**src/rtl/ising_axi_read.sv**
```systemverilog
// Single-outstanding AXI-lite read responder for the Ising machine: STATUS, sampler config, ID and spin phases.
// Optional `ISING_RD_SNAPSHOT_EN: a read of PHASE word 0 freezes a copy of phase, which later PHASE words return.
module ising_axi_read #(
  parameter int unsigned N            = 3,
  parameter int unsigned SAMPLE_CNT_W = 16
) (
  input  logic                    clk,
  input  logic                    axi_rstn,
  input  logic                    arvalid,
  output logic                    arready,
  input  logic [31:0]             araddr,
  output logic                    rvalid,
  input  logic                    rready,
  output logic [31:0]             rdata,
  output logic [1:0]              rresp,
  input  logic [N-1:0]            phase,
  input  logic                    sample_valid,
  input  logic [31:0]             counter_max,
  input  logic [31:0]             counter_cutoff
);

  localparam int unsigned W        = (N + 31) / 32;
  localparam int unsigned PW       = 32 * W;
  localparam logic [31:0] ID_WORD  = {16'h15E9, 16'(N)};
  localparam logic [1:0]  RESP_OK  = 2'b00;
  localparam logic [1:0]  RESP_ERR = 2'b10;

  typedef enum logic {S_IDLE, S_RESP} state_t;

  state_t                  state_q, state_d;
  logic                    arready_d, rvalid_d;
  logic [31:0]             rdata_d;
  logic [1:0]              rresp_d;
  logic [SAMPLE_CNT_W-1:0] sample_cnt;
  logic [29:0]             word_addr;
  logic [PW-1:0]           phase_src;
  logic [31:0]             status_word;
  logic                    unused_addr_bits;

  assign word_addr        = araddr[31:2];
  assign unused_addr_bits = ^araddr[1:0];

`ifdef ISING_RD_SNAPSHOT_EN
  logic [N-1:0] snap_q;
  logic         snap_cap_c;

  assign snap_cap_c  = (state_q == S_IDLE) && arvalid && arready && (word_addr == 30'd4);
  assign status_word = {1'b1, 31'(sample_cnt)};

  // Word 0 is live (it is the capture itself); higher words come from the frozen copy.
  always_comb begin
    phase_src = (PW'(snap_q) & ~PW'(32'hFFFF_FFFF)) | (PW'(phase) & PW'(32'hFFFF_FFFF));
  end

  always_ff @(posedge clk or negedge axi_rstn) begin
    if (!axi_rstn) begin
      snap_q <= '0;
    end else if (snap_cap_c) begin
      snap_q <= phase;
    end
  end
`else
  assign status_word = 32'(sample_cnt);
  assign phase_src   = PW'(phase);
`endif

  always_ff @(posedge clk or negedge axi_rstn) begin
    if (!axi_rstn) begin
      sample_cnt <= '0;
    end else if (sample_valid) begin
      sample_cnt <= sample_cnt + SAMPLE_CNT_W'(1);
    end
  end

  // Next-state, address decode and registered response.
  always_comb begin
    state_d   = state_q;
    arready_d = arready;
    rvalid_d  = rvalid;
    rdata_d   = rdata;
    rresp_d   = rresp;
    case (state_q)
      S_IDLE: begin
        arready_d = 1'b1;
        if (arvalid && arready) begin
          state_d   = S_RESP;
          arready_d = 1'b0;
          rvalid_d  = 1'b1;
          rdata_d   = '0;
          rresp_d   = RESP_ERR;
          case (word_addr)
            30'd0: begin rdata_d = status_word;    rresp_d = RESP_OK; end
            30'd1: begin rdata_d = counter_max;    rresp_d = RESP_OK; end
            30'd2: begin rdata_d = counter_cutoff; rresp_d = RESP_OK; end
            30'd3: begin rdata_d = ID_WORD;        rresp_d = RESP_OK; end
            default: ;
          endcase
          for (int unsigned k = 0; k < W; k++) begin
            if (word_addr == 30'(4 + k)) begin
              rdata_d = phase_src[32*k +: 32];
              rresp_d = RESP_OK;
            end
          end
        end
      end
      S_RESP: begin
        arready_d = 1'b0;
        if (rready) begin
          state_d   = S_IDLE;
          rvalid_d  = 1'b0;
          arready_d = 1'b1;
        end
      end
      default: begin
        state_d   = S_IDLE;
        arready_d = 1'b0;
        rvalid_d  = 1'b0;
      end
    endcase
  end

  always_ff @(posedge clk or negedge axi_rstn) begin
    if (!axi_rstn) begin
      state_q <= S_IDLE;
      arready <= 1'b0;
      rvalid  <= 1'b0;
      rdata   <= '0;
      rresp   <= '0;
    end else begin
      state_q <= state_d;
      arready <= arready_d;
      rvalid  <= rvalid_d;
      rdata   <= rdata_d;
      rresp   <= rresp_d;
    end
  end

endmodule
```
**config.mk**
```make
export PLATFORM = ihp-sg13g2
export DESIGN_NAME = ising_axi_read
export DESIGN_NICKNAME = d
export VERILOG_FILES = /design/src/rtl/ising_axi_read.sv
export SDC_FILE = /design/constraint.sdc
export NUM_CORES = 1
export LEC_CHECK = 0
export BUFFER_PORTS_ARGS = -buffer_cell sg13g2_buf_2
export CAP_MARGIN = 20
export CORE_UTILIZATION = 43
export DETAILED_ROUTE_END_ITERATION = 10
export PLACE_DENSITY_LB_ADDON = 0.05
export SLEW_MARGIN = 20
export SYNTH_ARGS = -nofsm -noshare
export SYNTH_HDL_FRONTEND = slang
export SYNTH_SLANG_ARGS = --single-unit
```
**constraint.sdc**
```tcl
create_clock -name clk -period 1.3 [get_ports clk]
set_input_delay 0.065 -clock clk [delete_from_list [all_inputs] [get_ports clk]]
set_output_delay 0.065 -clock clk [all_outputs]
set_load 0.02 [all_outputs]
```
==> flow_summary.toml, run 1 <==
[synth]
synth_cell_types = 26
synth_ff_type = "dfrbpq_1"
syn_avg_cell_area_um2 = 17.46
synth_comb_area_leader = "compound AO/OA/AOI/OAI gates"
yosysWarnings = 1
synth_area_leaders = "dfrbpq_1 (54%), a22oi_1 (9.2%), a21oi_1 (5.0%)"
synthSimpleGateAreaFrac_pct = 14.67
synth_nets = 374
yosys.area.top_type_share_pct = 54.06
synth_mux_area_share_pct = 1.155
netlist_area_um2 = 4714
yosysTopAreaCell = "dfrbpq_1"
ys_seq_area_share_pct = 54.06
synth-compound-area-share_pct = 18.60
syn_inst = 270
synth-seq-cells = 52
synth_xor_area_share_pct = 4.928

[placement]
dp_cells = 432
io_buffers = 136
gp_congestion = 0.5207
detailed_place_hpwl_um = 9659

[pwr]
peakVddDrop_mv = 9.975
powerDensity_nw_per_um2 = 676.9
leakagePower_nw = 298.2

[global_route]
grt.total_usage_pct = 7.937
grt_pass1_wl_um = 17280
grt.overflow.total = 0
grt_max_degree = 9
antenna_found_initial = 0
grt_pass1_vias = 2649

[sta]
finalMaxSlewViolations = 0
min_period_over_period_pct = 94.33
relSlewSlack_pct = 91.46
finalHoldViolations = 0
fin_crit_ns = 1.226
setup_tns_ns = 0
setup_violations = 0
fin_skew_ns = 0.004927
worst_slew_pin_slew_ns = 0.2141
fmax_ghz = 0.8155
fanout_violations = 0

[finish]
area_growth_pct = 36.91
drive_above_1_share_pct = 37.56
filler_cell_count = 575
antenna_cells = 0
instances_no_fill = 450
nets = 552

[cts]
cts.reportedPaths.clkPinSlew_ns = 0.05
clockBufferDepth = 2
cts_root_buf = "buf_4"
cts.htree.levels = 3
cts_buffers = 9
clk_latency_ns = 0.23
cts_tree = "built"
cts_sinks = 52

[detailed_routing]
vias = 2478
route.detailed.drc = 0
drtIter0Drc = 136
wl_metal3_um = 4687
wl_per_cell_um = 25.54
via_per_inst = 5.507
dr_wl_metal4_um = 164
drt_first_pass_iters = 4
routed_wl_um = 11490
wl_metal2_um = 6642
ant_nets = 0

[floorplan]
die_x_um = 139.7
die_h_um = 139.7
ios = 140
coreArea_um2 = 10630
die_area_um2 = 19520
rows = 27
start_util_pct = 44.34
taps = 0

[critical_path]
cp_max_fo = 4
path_class = "register to register"
crit_arrival_ns = 1.34
start_kind = "register"
end_kind = "register"
critical_path_required_ns = 1.41

[run]
maxCapViolCount = 0

[outcome]
outcome = "completed"

[worst_hold_path]
holdCritPathClass = "input pin to register"
[per-layer routing]
layer	GRT usage, %	vias up	share of wire [%]
Metal1	-	1366	-
Metal4	0	0	1.4
Metal3	11.86	32	41
Metal5	0	-	0
Metal2	21.03	1080	58
[synth_stat cells, types with 3 or more instances]
cell type	instances
a21o_1	8
a21oi_1	26
a22oi_1	40
and2_1	4
buf_1	13
buf_2	6
dfrbpq_1	52
inv_1	24
mux2_1	3
nand2_1	18
nand3_1	3
nand4_1	6
nor2_1	13
nor3_1	3
nor4_1	12
nor4_2	6
o21ai_1	10
xnor2_1	11
xor2_1	5
[placed cells by master (no fill, tap or decap), types with 2 or more instances in the layout]
cell type,Yosys,final
a21o_1,8,8
a21oi_1,26,26
a22oi_1,40,40
and2_1,4,4
buf_1,13,34
buf_2,6,143
buf_4,0,11
buf_8,1,6
dfrbpq_1,52,52
dlygate4sd3_1,0,2
inv_1,24,28
mux2_1,3,3
nand2_1,18,18
nand3_1,3,3
nand4_1,6,6
nor2_1,13,13
nor3_1,3,3
nor4_1,12,11
nor4_2,6,7
o21ai_1,10,10
xnor2_1,11,11
xor2_1,5,5
[state kept, by name, summed over array words and instances, names as in the netlist]
signal and flops:
rdata 32, sample_cnt 16, arready 1, rresp 1
rvalid 1, state_q 1
[timing repair]
item | 4_1_cts | 5_1_grt
gates resized for setup | 1 | 1
hold endpoints to repair | 2 | 0
hold buffers | 2 | 0
endpoints found under the setup margin | 1 | 4
pin swaps | 0 | 2
setup buffers | 0 | 3
[stage by stage]
step,utilization (%),setup WS (ns),hold slack [ns],instance area [um^2],power [mW]
floorplan,-,0.1251,0.1382,4714,3.320
global placement,58.61,0.02796,0.2147,6231,3.780
detailed placement,58.61,0.0002633,0.2205,6231,3.802
CTS,60.37,0.006417,0.02285,6418,4.402
global route,60.71,-0.01850,0.01469,6454,4.586
finish,60.71,0.07372,0.03548,6454,4.368
[layout make-up]
cell class                 count  area (um^2)  share of cell area [%]
timing repair buffer         187         1747                   27.07
clock inverter                 4        21.77                  0.3374
sequential                    52         2547                   39.47
inverter                      24        130.6                   2.024
multi-input combinational    173         1869                   28.96
clock buffer                   9        130.6                   2.024
tie                            1        7.258                  0.1125
[power breakdown]
part	total [mW]	switching (mW)	internal, mW
registers	2.78	0.131	2.65
logic	0.987	0.547	0.440
clock network	0.601	0.336	0.265
[critical path, stage by stage (launching register included)]
cell      delay (ns)
dfrbpq_1        0.21
nand4_1         0.10
buf_2           0.12
nor4_1          0.16
and4_2          0.25
buf_2           0.10
nand2_1         0.07
xnor2_1         0.10
[cells by family after synthesis]
| family | after synthesis |
|---|---|
| flops | 52 |
| simple gates | 69 |
| compound gates | 85 |
| xor+xnor | 16 |
| buf+inv | 44 |
| mux | 3 |
| other cells | 1 |
[path summary, 6_finish.rpt]
kind / depth (start not counted) / endpoint / slack, ns / from
worst min register to register: 2 / rdata[17] / 0.29 / rdata[17]
max in group asynchronous: 3 / sample_cnt[6] / 0.80 / axi_rstn
worst min-delay path: 3 / rdata[7] / 0.04 / counter_cutoff[7]
min in group asynchronous: 1 / rdata[1] / 0.08 / axi_rstn
worst max register to register: 7 / sample_cnt[12] / 0.07 / sample_cnt[2]
worst max-delay path: 7 / sample_cnt[12] / 0.07 / sample_cnt[2]
Power figures use the tool's default switching activity.
==> run 2: changes to the inputs <==
ABC_AREA = 1   (was unset)
CORE_UTILIZATION = 44   (was 43)
==> run 2 against run 1 <==
  * Core utilization up 1.8 points
  * First-iteration DRC count up 25%
  * Sequential power up 18%
  * Global-route usage up 0.13 points
  * Setup slack worse by 0.010 ns
  * Final area up 11%
  * Clock-buffer cell count unchanged
  * Worst hold slack worse by 0.030 ns
  * Cell count up 19%
  * Synthesized cell count up 24%
  * Fmax down 0.84%
  * Non-clock buffer count up 15
  * Critical endpoint is now sample_cnt[14]
  * Largest power group unchanged
==> flow_summary.toml, run 2 <==
[critical_path]
r2r-start = "sample_cnt[0]"
worstReg2RegEnd = "sample_cnt[14]"
path_class = "register to register"
critical_path_required_ns = 1.42
start_kind = "register"
cp_max_fo = 3
crit_arrival_ns = 1.36
worst-r2r-cell-count = 8
reg2reg_setup_slack_ns = 0.06
end_kind = "register"

[outcome]
outcome = "completed"

[synth]
synthTopCellsByCount = "dfrbpq_1 (52), inv_1 (37), nor2_1 (37)"
synth_most_common_cell = "dfrbpq_1"
yosys.area.top_type_share_pct = 49.08
ys_seq_area_share_pct = 49.08
synth_area_leaders = "dfrbpq_1 (49%), a21oi_1 (6.1%), nor2_1 (5.2%)"
synth-seq-cells = 52
synth_ff_type = "dfrbpq_1"
syn_inst = 336
yosysTopAreaCell = "dfrbpq_1"
synth_nets = 440
netlist_area_um2 = 5191
yosysWarnings = 1
syn_avg_cell_area_um2 = 15.45
synth_cell_types = 29

[cts]
cts_buffers = 9
cts.reportedPaths.clkPinSlew_ns = 0.05
cts.htree.levels = 3
cts_sinks = 52
cts_tree = "built"
clockBufferDepth = 2
cts_root_buf = "buf_4"
clk_latency_ns = 0.24

[placement]
gp_congestion = 0.4920
pre_cts_ws_ns = -0.03989
io_buffers = 136
detailed_place_hpwl_um = 10300
dp_cells = 501

[detailed_routing]
routed_wl_um = 12390
drt_first_pass_iters = 4
vias = 2758
ant_nets = 0
route.detailed.drc = 0
via_per_inst = 5.155
drtIter0Drc = 170
wl_per_cell_um = 23.16

[pwr]
leakagePower_nw = 308.9
peakVddDrop_mv = 14.14
finalPower_mw = 5.635
powerDensity_nw_per_um2 = 789.1

[finish]
antenna_cells = 0
instances_no_fill = 535
filler_cell_count = 638
largest_reg_flops = 32
layout_commonest_cell = "buf_2"
reg_top3 = "rdata: 32 flops, sample_cnt: 16 flops"
largest_register = "rdata"
area_growth_pct = 37.57
drive_above_1_share_pct = 40.37
most-common-layout-cells = "buf_2 (143), dfrbpq_1 (49), inv_1 (40), buf_1 (39), nor2_1 (37)"
nets = 637

[sta]
worst_slew_pin_slew_ns = 0.2346
fin_skew_ns = 0.005429
finalHoldViolations = 0
relSlewSlack_pct = 90.65
hold_slack_ns = 0.005903
fin_ws_ns = 0.06338
finalMaxSlewViolations = 0
setup_violations = 0
setup_tns_ns = 0
fanout_violations = 0
fmax_ghz = 0.8087
rsz0062_at_grt = "true"
fin_crit_ns = 1.237
min_period_over_period_pct = 95.12

[floorplan]
die_x_um = 143.6
start_util_pct = 45.41
die_h_um = 143.6
coreArea_um2 = 11430
rows = 28
die_area_um2 = 20630
ios = 140
taps = 0

[global_route]
grt_pass1_vias = 2851
grt_pass1_wl_um = 18500
grt_max_degree = 9
antenna_found_initial = 0
grt.overflow.total = 0
grt.total_usage_pct = 8.064

[worst_hold_path]
hold_start = "counter_cutoff[18]"
whs_path_depth = 3
holdCritPathClass = "input pin to register"
min_to = "rdata[18]"

[run]
maxCapViolCount = 0
==> run 2: what timing repair did <==
action	4_1_cts	5_1_grt
endpoints found under the setup margin	1	9
pin swaps	3	7
gates resized for setup	2	5
setup buffers	1	10
hold buffers	5	5
endpoints found under the hold margin	5	5
==> run 2: where the power goes <==
group	switching, mW	internal [mW]	total (mW)
Clock	0.344	0.265	0.609
Combinational	0.988	0.751	1.74
Sequential	0.239	3.05	3.29
Total	1.57	4.06	5.64
==> run 2: metrics by stage <==
| step | util (%) | area [um^2] |
|---|---|---|
| floorplan | - | 5191 |
| global placement | 58.73 | 6713 |
| detailed placement | 58.73 | 6713 |
| CTS | 60.97 | 6969 |
| global route | 62.48 | 7141 |
| finish | 62.48 | 7141 |
==> run 2: area by class of cell <==
class | instances | area [um^2] | area share, %
repair buffers | 202 | 1974 | 27.64
clock buffers | 9 | 130.6 | 1.829
tie cells | 1 | 7.258 | 0.1016
multi-input cells | 229 | 2244 | 31.43
inverters | 38 | 210.5 | 2.947
clock inverters | 4 | 21.77 | 0.3049
flip-flops and latches | 52 | 2553 | 35.75
==> run 2: per-layer routing <==
| layer | wire, um | global-route usage (%) |
|---|---|---|
| Metal5 | 1 | 0 |
| Metal2 | 6999 | 20.71 |
| Metal4 | 63 | 0 |
| Metal3 | 5326 | 12.48 |
==> run 2: critical path, stage by stage (launching register included) <==
cell      delay, ns
dfrbpq_2       0.20
nand2_2        0.05
nor3_2         0.12
nand4_1        0.16
nor3_2         0.13
nand4_1        0.19
nor3_2         0.14
buf_1          0.09
a21oi_1        0.03
==> run 2: how the worst max path moves through the flow <==
| stage | startpoint | endpoint | slack, ns | depth (start not counted) |
|---|---|---|---|---|
| floorplan | sample_cnt[1] | sample_cnt[15] | 0.06 | 7 |
| global placement | araddr[14] | rdata[20] | 0.02 | 12 |
| detailed placement | araddr[12] | rdata[31] | -0.04 | 13 |
| CTS | sample_cnt[1] | sample_cnt[15] | 0.01 | 7 |
| global route | sample_cnt[1] | sample_cnt[15] | -0.06 | 7 |
| finish | sample_cnt[0] | sample_cnt[14] | 0.06 | 8 |
==> run 2: kinds of logic (layout without fill, tap and decap cells) <==
| group | Yosys count | after routing | share of synthesized area [%] |
|---|---|---|---|
| and+or+nand+nor | 142 | 142 | 24.61 |
| AOI/OAI and AO/OA | 76 | 76 | 15.19 |
| buffers and inverters | 54 | 253 | 7.900 |
| DFF | 52 | 52 | 49.08 |
| xor gates and xnor gates | 11 | 11 | 3.076 |
| other | 1 | 1 | 0.1398 |
==> run 3: changes to the inputs <==
CORE_UTILIZATION = 30   (was 44)
==> run 3 against run 2 <==
  * Total power is 0.87% higher
  * Clock-buffer cell count stayed put
  * Worst hold slack better by 0.027 ns
  * Fmax decreased by 1.9%
  * Combinational power about the same
  * Sequential power about the same
  * Clock skew fell by 0.0013 ns
  * Largest cell class unchanged
  * Largest power group unchanged
==> flow_summary.toml, run 3 (synthesis gave the netlist of run 2 again) <==
[floorplan]
rows = 34
taps = 0
die_area_um2 = 27740
coreArea_um2 = 16840
ios = 140
die_h_um = 166.5
start_util_pct = 30.82
die_x_um = 166.5

[detailed_routing]
route.detailed.drc = 0
ant_nets = 0
via_per_inst = 5.175
drt_first_pass_iters = 4
drtIter0Drc = 86
wl_per_cell_um = 24.85
vias = 2862
routed_wl_um = 13740

[global_route]
antenna_found_initial = 0
grt_max_degree = 9
grt_pass1_vias = 3202
grt_pass1_wl_um = 21340
grt.overflow.total = 0
grt.total_usage_pct = 6.796

[critical_path]
start_kind = "register"
path_class = "register to register"
reg2reg_setup_slack_ns = 0.04
cpPeakStageDelay_ns = 0.21
crit_path_frequent_cell = "nor3_2"
crit_arrival_ns = 1.39
crit_path_end = "sample_cnt[14]"
critical_path_required_ns = 1.43
path_cells = "nand2_2 > nor3_2 > nand4_1 > nor3_2 > nand4_1 > nor3_2 > buf_2 > a21oi_2"
critical_path.startpoint = "sample_cnt[0]"
worst_path_max_delay_cell = "dfrbpq_2"
cp_max_fo = 3
end_kind = "register"
worstReg2RegEnd = "sample_cnt[14]"
r2r-start = "sample_cnt[0]"
worst-r2r-cell-count = 8

[placement]
gp_congestion = 0.5290
dp_cells = 505
detailed_place_hpwl_um = 11090
dpl-instance-area_um2 = 6715
io_buffers = 136
pre_cts_ws_ns = -0.03794

[sta]
fin_skew_ns = 0.004123
finalMaxSlewViolations = 0
fin_ws_ns = 0.03969
min_period_over_period_pct = 96.95
worst_slew_pin_slew_ns = 0.2457
relSlewSlack_pct = 90.20
setup_violations = 0
hold_slack_ns = 0.03339
rsz0062_at_grt = "true"
fin_crit_ns = 1.260
finalHoldViolations = 0
fmax_ghz = 0.7935
setup_tns_ns = 0
fanout_violations = 0

[finish]
layout_commonest_cell = "buf_2"
utilization_pct = 43.81
area_growth_pct = 42.12
fin_area_um2 = 7377
antenna_cells = 0
drive_above_1_share_pct = 39.06
instances_no_fill = 553
reg_top3 = "rdata: 32 flops, sample_cnt: 16 flops"
most-common-layout-cells = "buf_2 (142), dfrbpq_1 (50), buf_1 (46), inv_1 (40), nor2_1 (37)"
largest_register = "rdata"
largest_reg_flops = 32
nets = 655

[cts]
cts_buffers = 9
cts_tree = "built"
clk_latency_ns = 0.24
cts.htree.levels = 3
cts_root_buf = "buf_4"
cts_sinks = 52
cts.reportedPaths.clkPinSlew_ns = 0.05
clockBufferDepth = 2

[pwr]
p_int_mw = 4.089
p_clk_share_pct = 11.1
peakVddDrop_mv = 4.088
leakagePower_nw = 630.2
p_sw_share_pct = 28.05
powerDensity_nw_per_um2 = 770.5
p_comb_share_pct = 31.2
finalPower_mw = 5.684
switchingPower_mw = 1.595
seqPwrFrac_pct = 57.6

[worst_hold_path]
holdCritPathClass = "input pin to register"

[outcome]
outcome = "completed"

[run]
maxCapViolCount = 0
[run 3: cell count changes in the layout (fill, tap and decap cells not counted)]
cell	change
a21oi_1	-1
a21oi_2	+1
buf_1	+7
buf_16	-1
buf_2	-1
buf_4	-1
buf_8	+1
dfrbpq_1	+1
dfrbpq_2	-1
dlygate4sd3_1	+13
nor3_1	-2
nor3_2	+2
[run 3: what timing repair did]
item / CTS / global route
setup buffers: 1 / 11
pin swaps: 2 / 10
hold endpoints to repair: 24 / 0
setup endpoints to repair: 1 / 3
hold buffers: 23 / 0
gates resized for setup: 1 / 10
cloned: 0 / 0
[run 3: metal layers]
metal   wire length (um)  vias to the layer above  GRT usage, %  share of wire (%)
Metal4                51                        0             0               0.37
Metal2              7342                     1281         16.42                 53
Metal3              6347                       10         11.32                 46
Metal5                 0                        -             0                  0
Metal1                 -                     1571             -                  -
[run 3: power by group through the flow]
| stage | Sequential (mW) | Clock, mW | Combinational (mW) |
|---|---|---|---|
| floorplan | 3.57 | 0 | 0.634 |
| global placement | 3.30 | 0 | 1.71 |
| detailed placement | 3.30 | 0 | 1.73 |
| CTS | 3.27 | 0.661 | 1.77 |
| global route | 3.33 | 0.721 | 1.95 |
| finish | 3.28 | 0.633 | 1.77 |
[run 3: cell type report]
cell class	count	area, um^2
Clock buffer	9	130.6
Multi-Input combinational cell	229	2264
Sequential cell	52	2551
Fill cell	1085	9464
Clock inverter	4	21.77
Tie cell	1	7.258
Timing Repair Buffer	220	2192
Inverter	38	210.5
[run 3: worst min path at each step]
| stage | endpoint | startpoint | depth (start not counted) |
|---|---|---|---|
| after floorplan | sample_cnt[0] | sample_valid | 1 |
| after global placement | rvalid | rready | 2 |
| after detailed placement | rvalid | rready | 2 |
| after CTS | rdata[28] | counter_max[28] | 3 |
| after global routing | rdata[28] | counter_max[28] | 3 |
| final | rdata[28] | counter_max[28] | 3 |
[run 3: critical path, delay by kind of cell, from the launching register on]
family          cells  cell delay, ns
buf+inv             1            0.11
simple gates        6            0.81
compound gates      1            0.03
flops               1            0.21
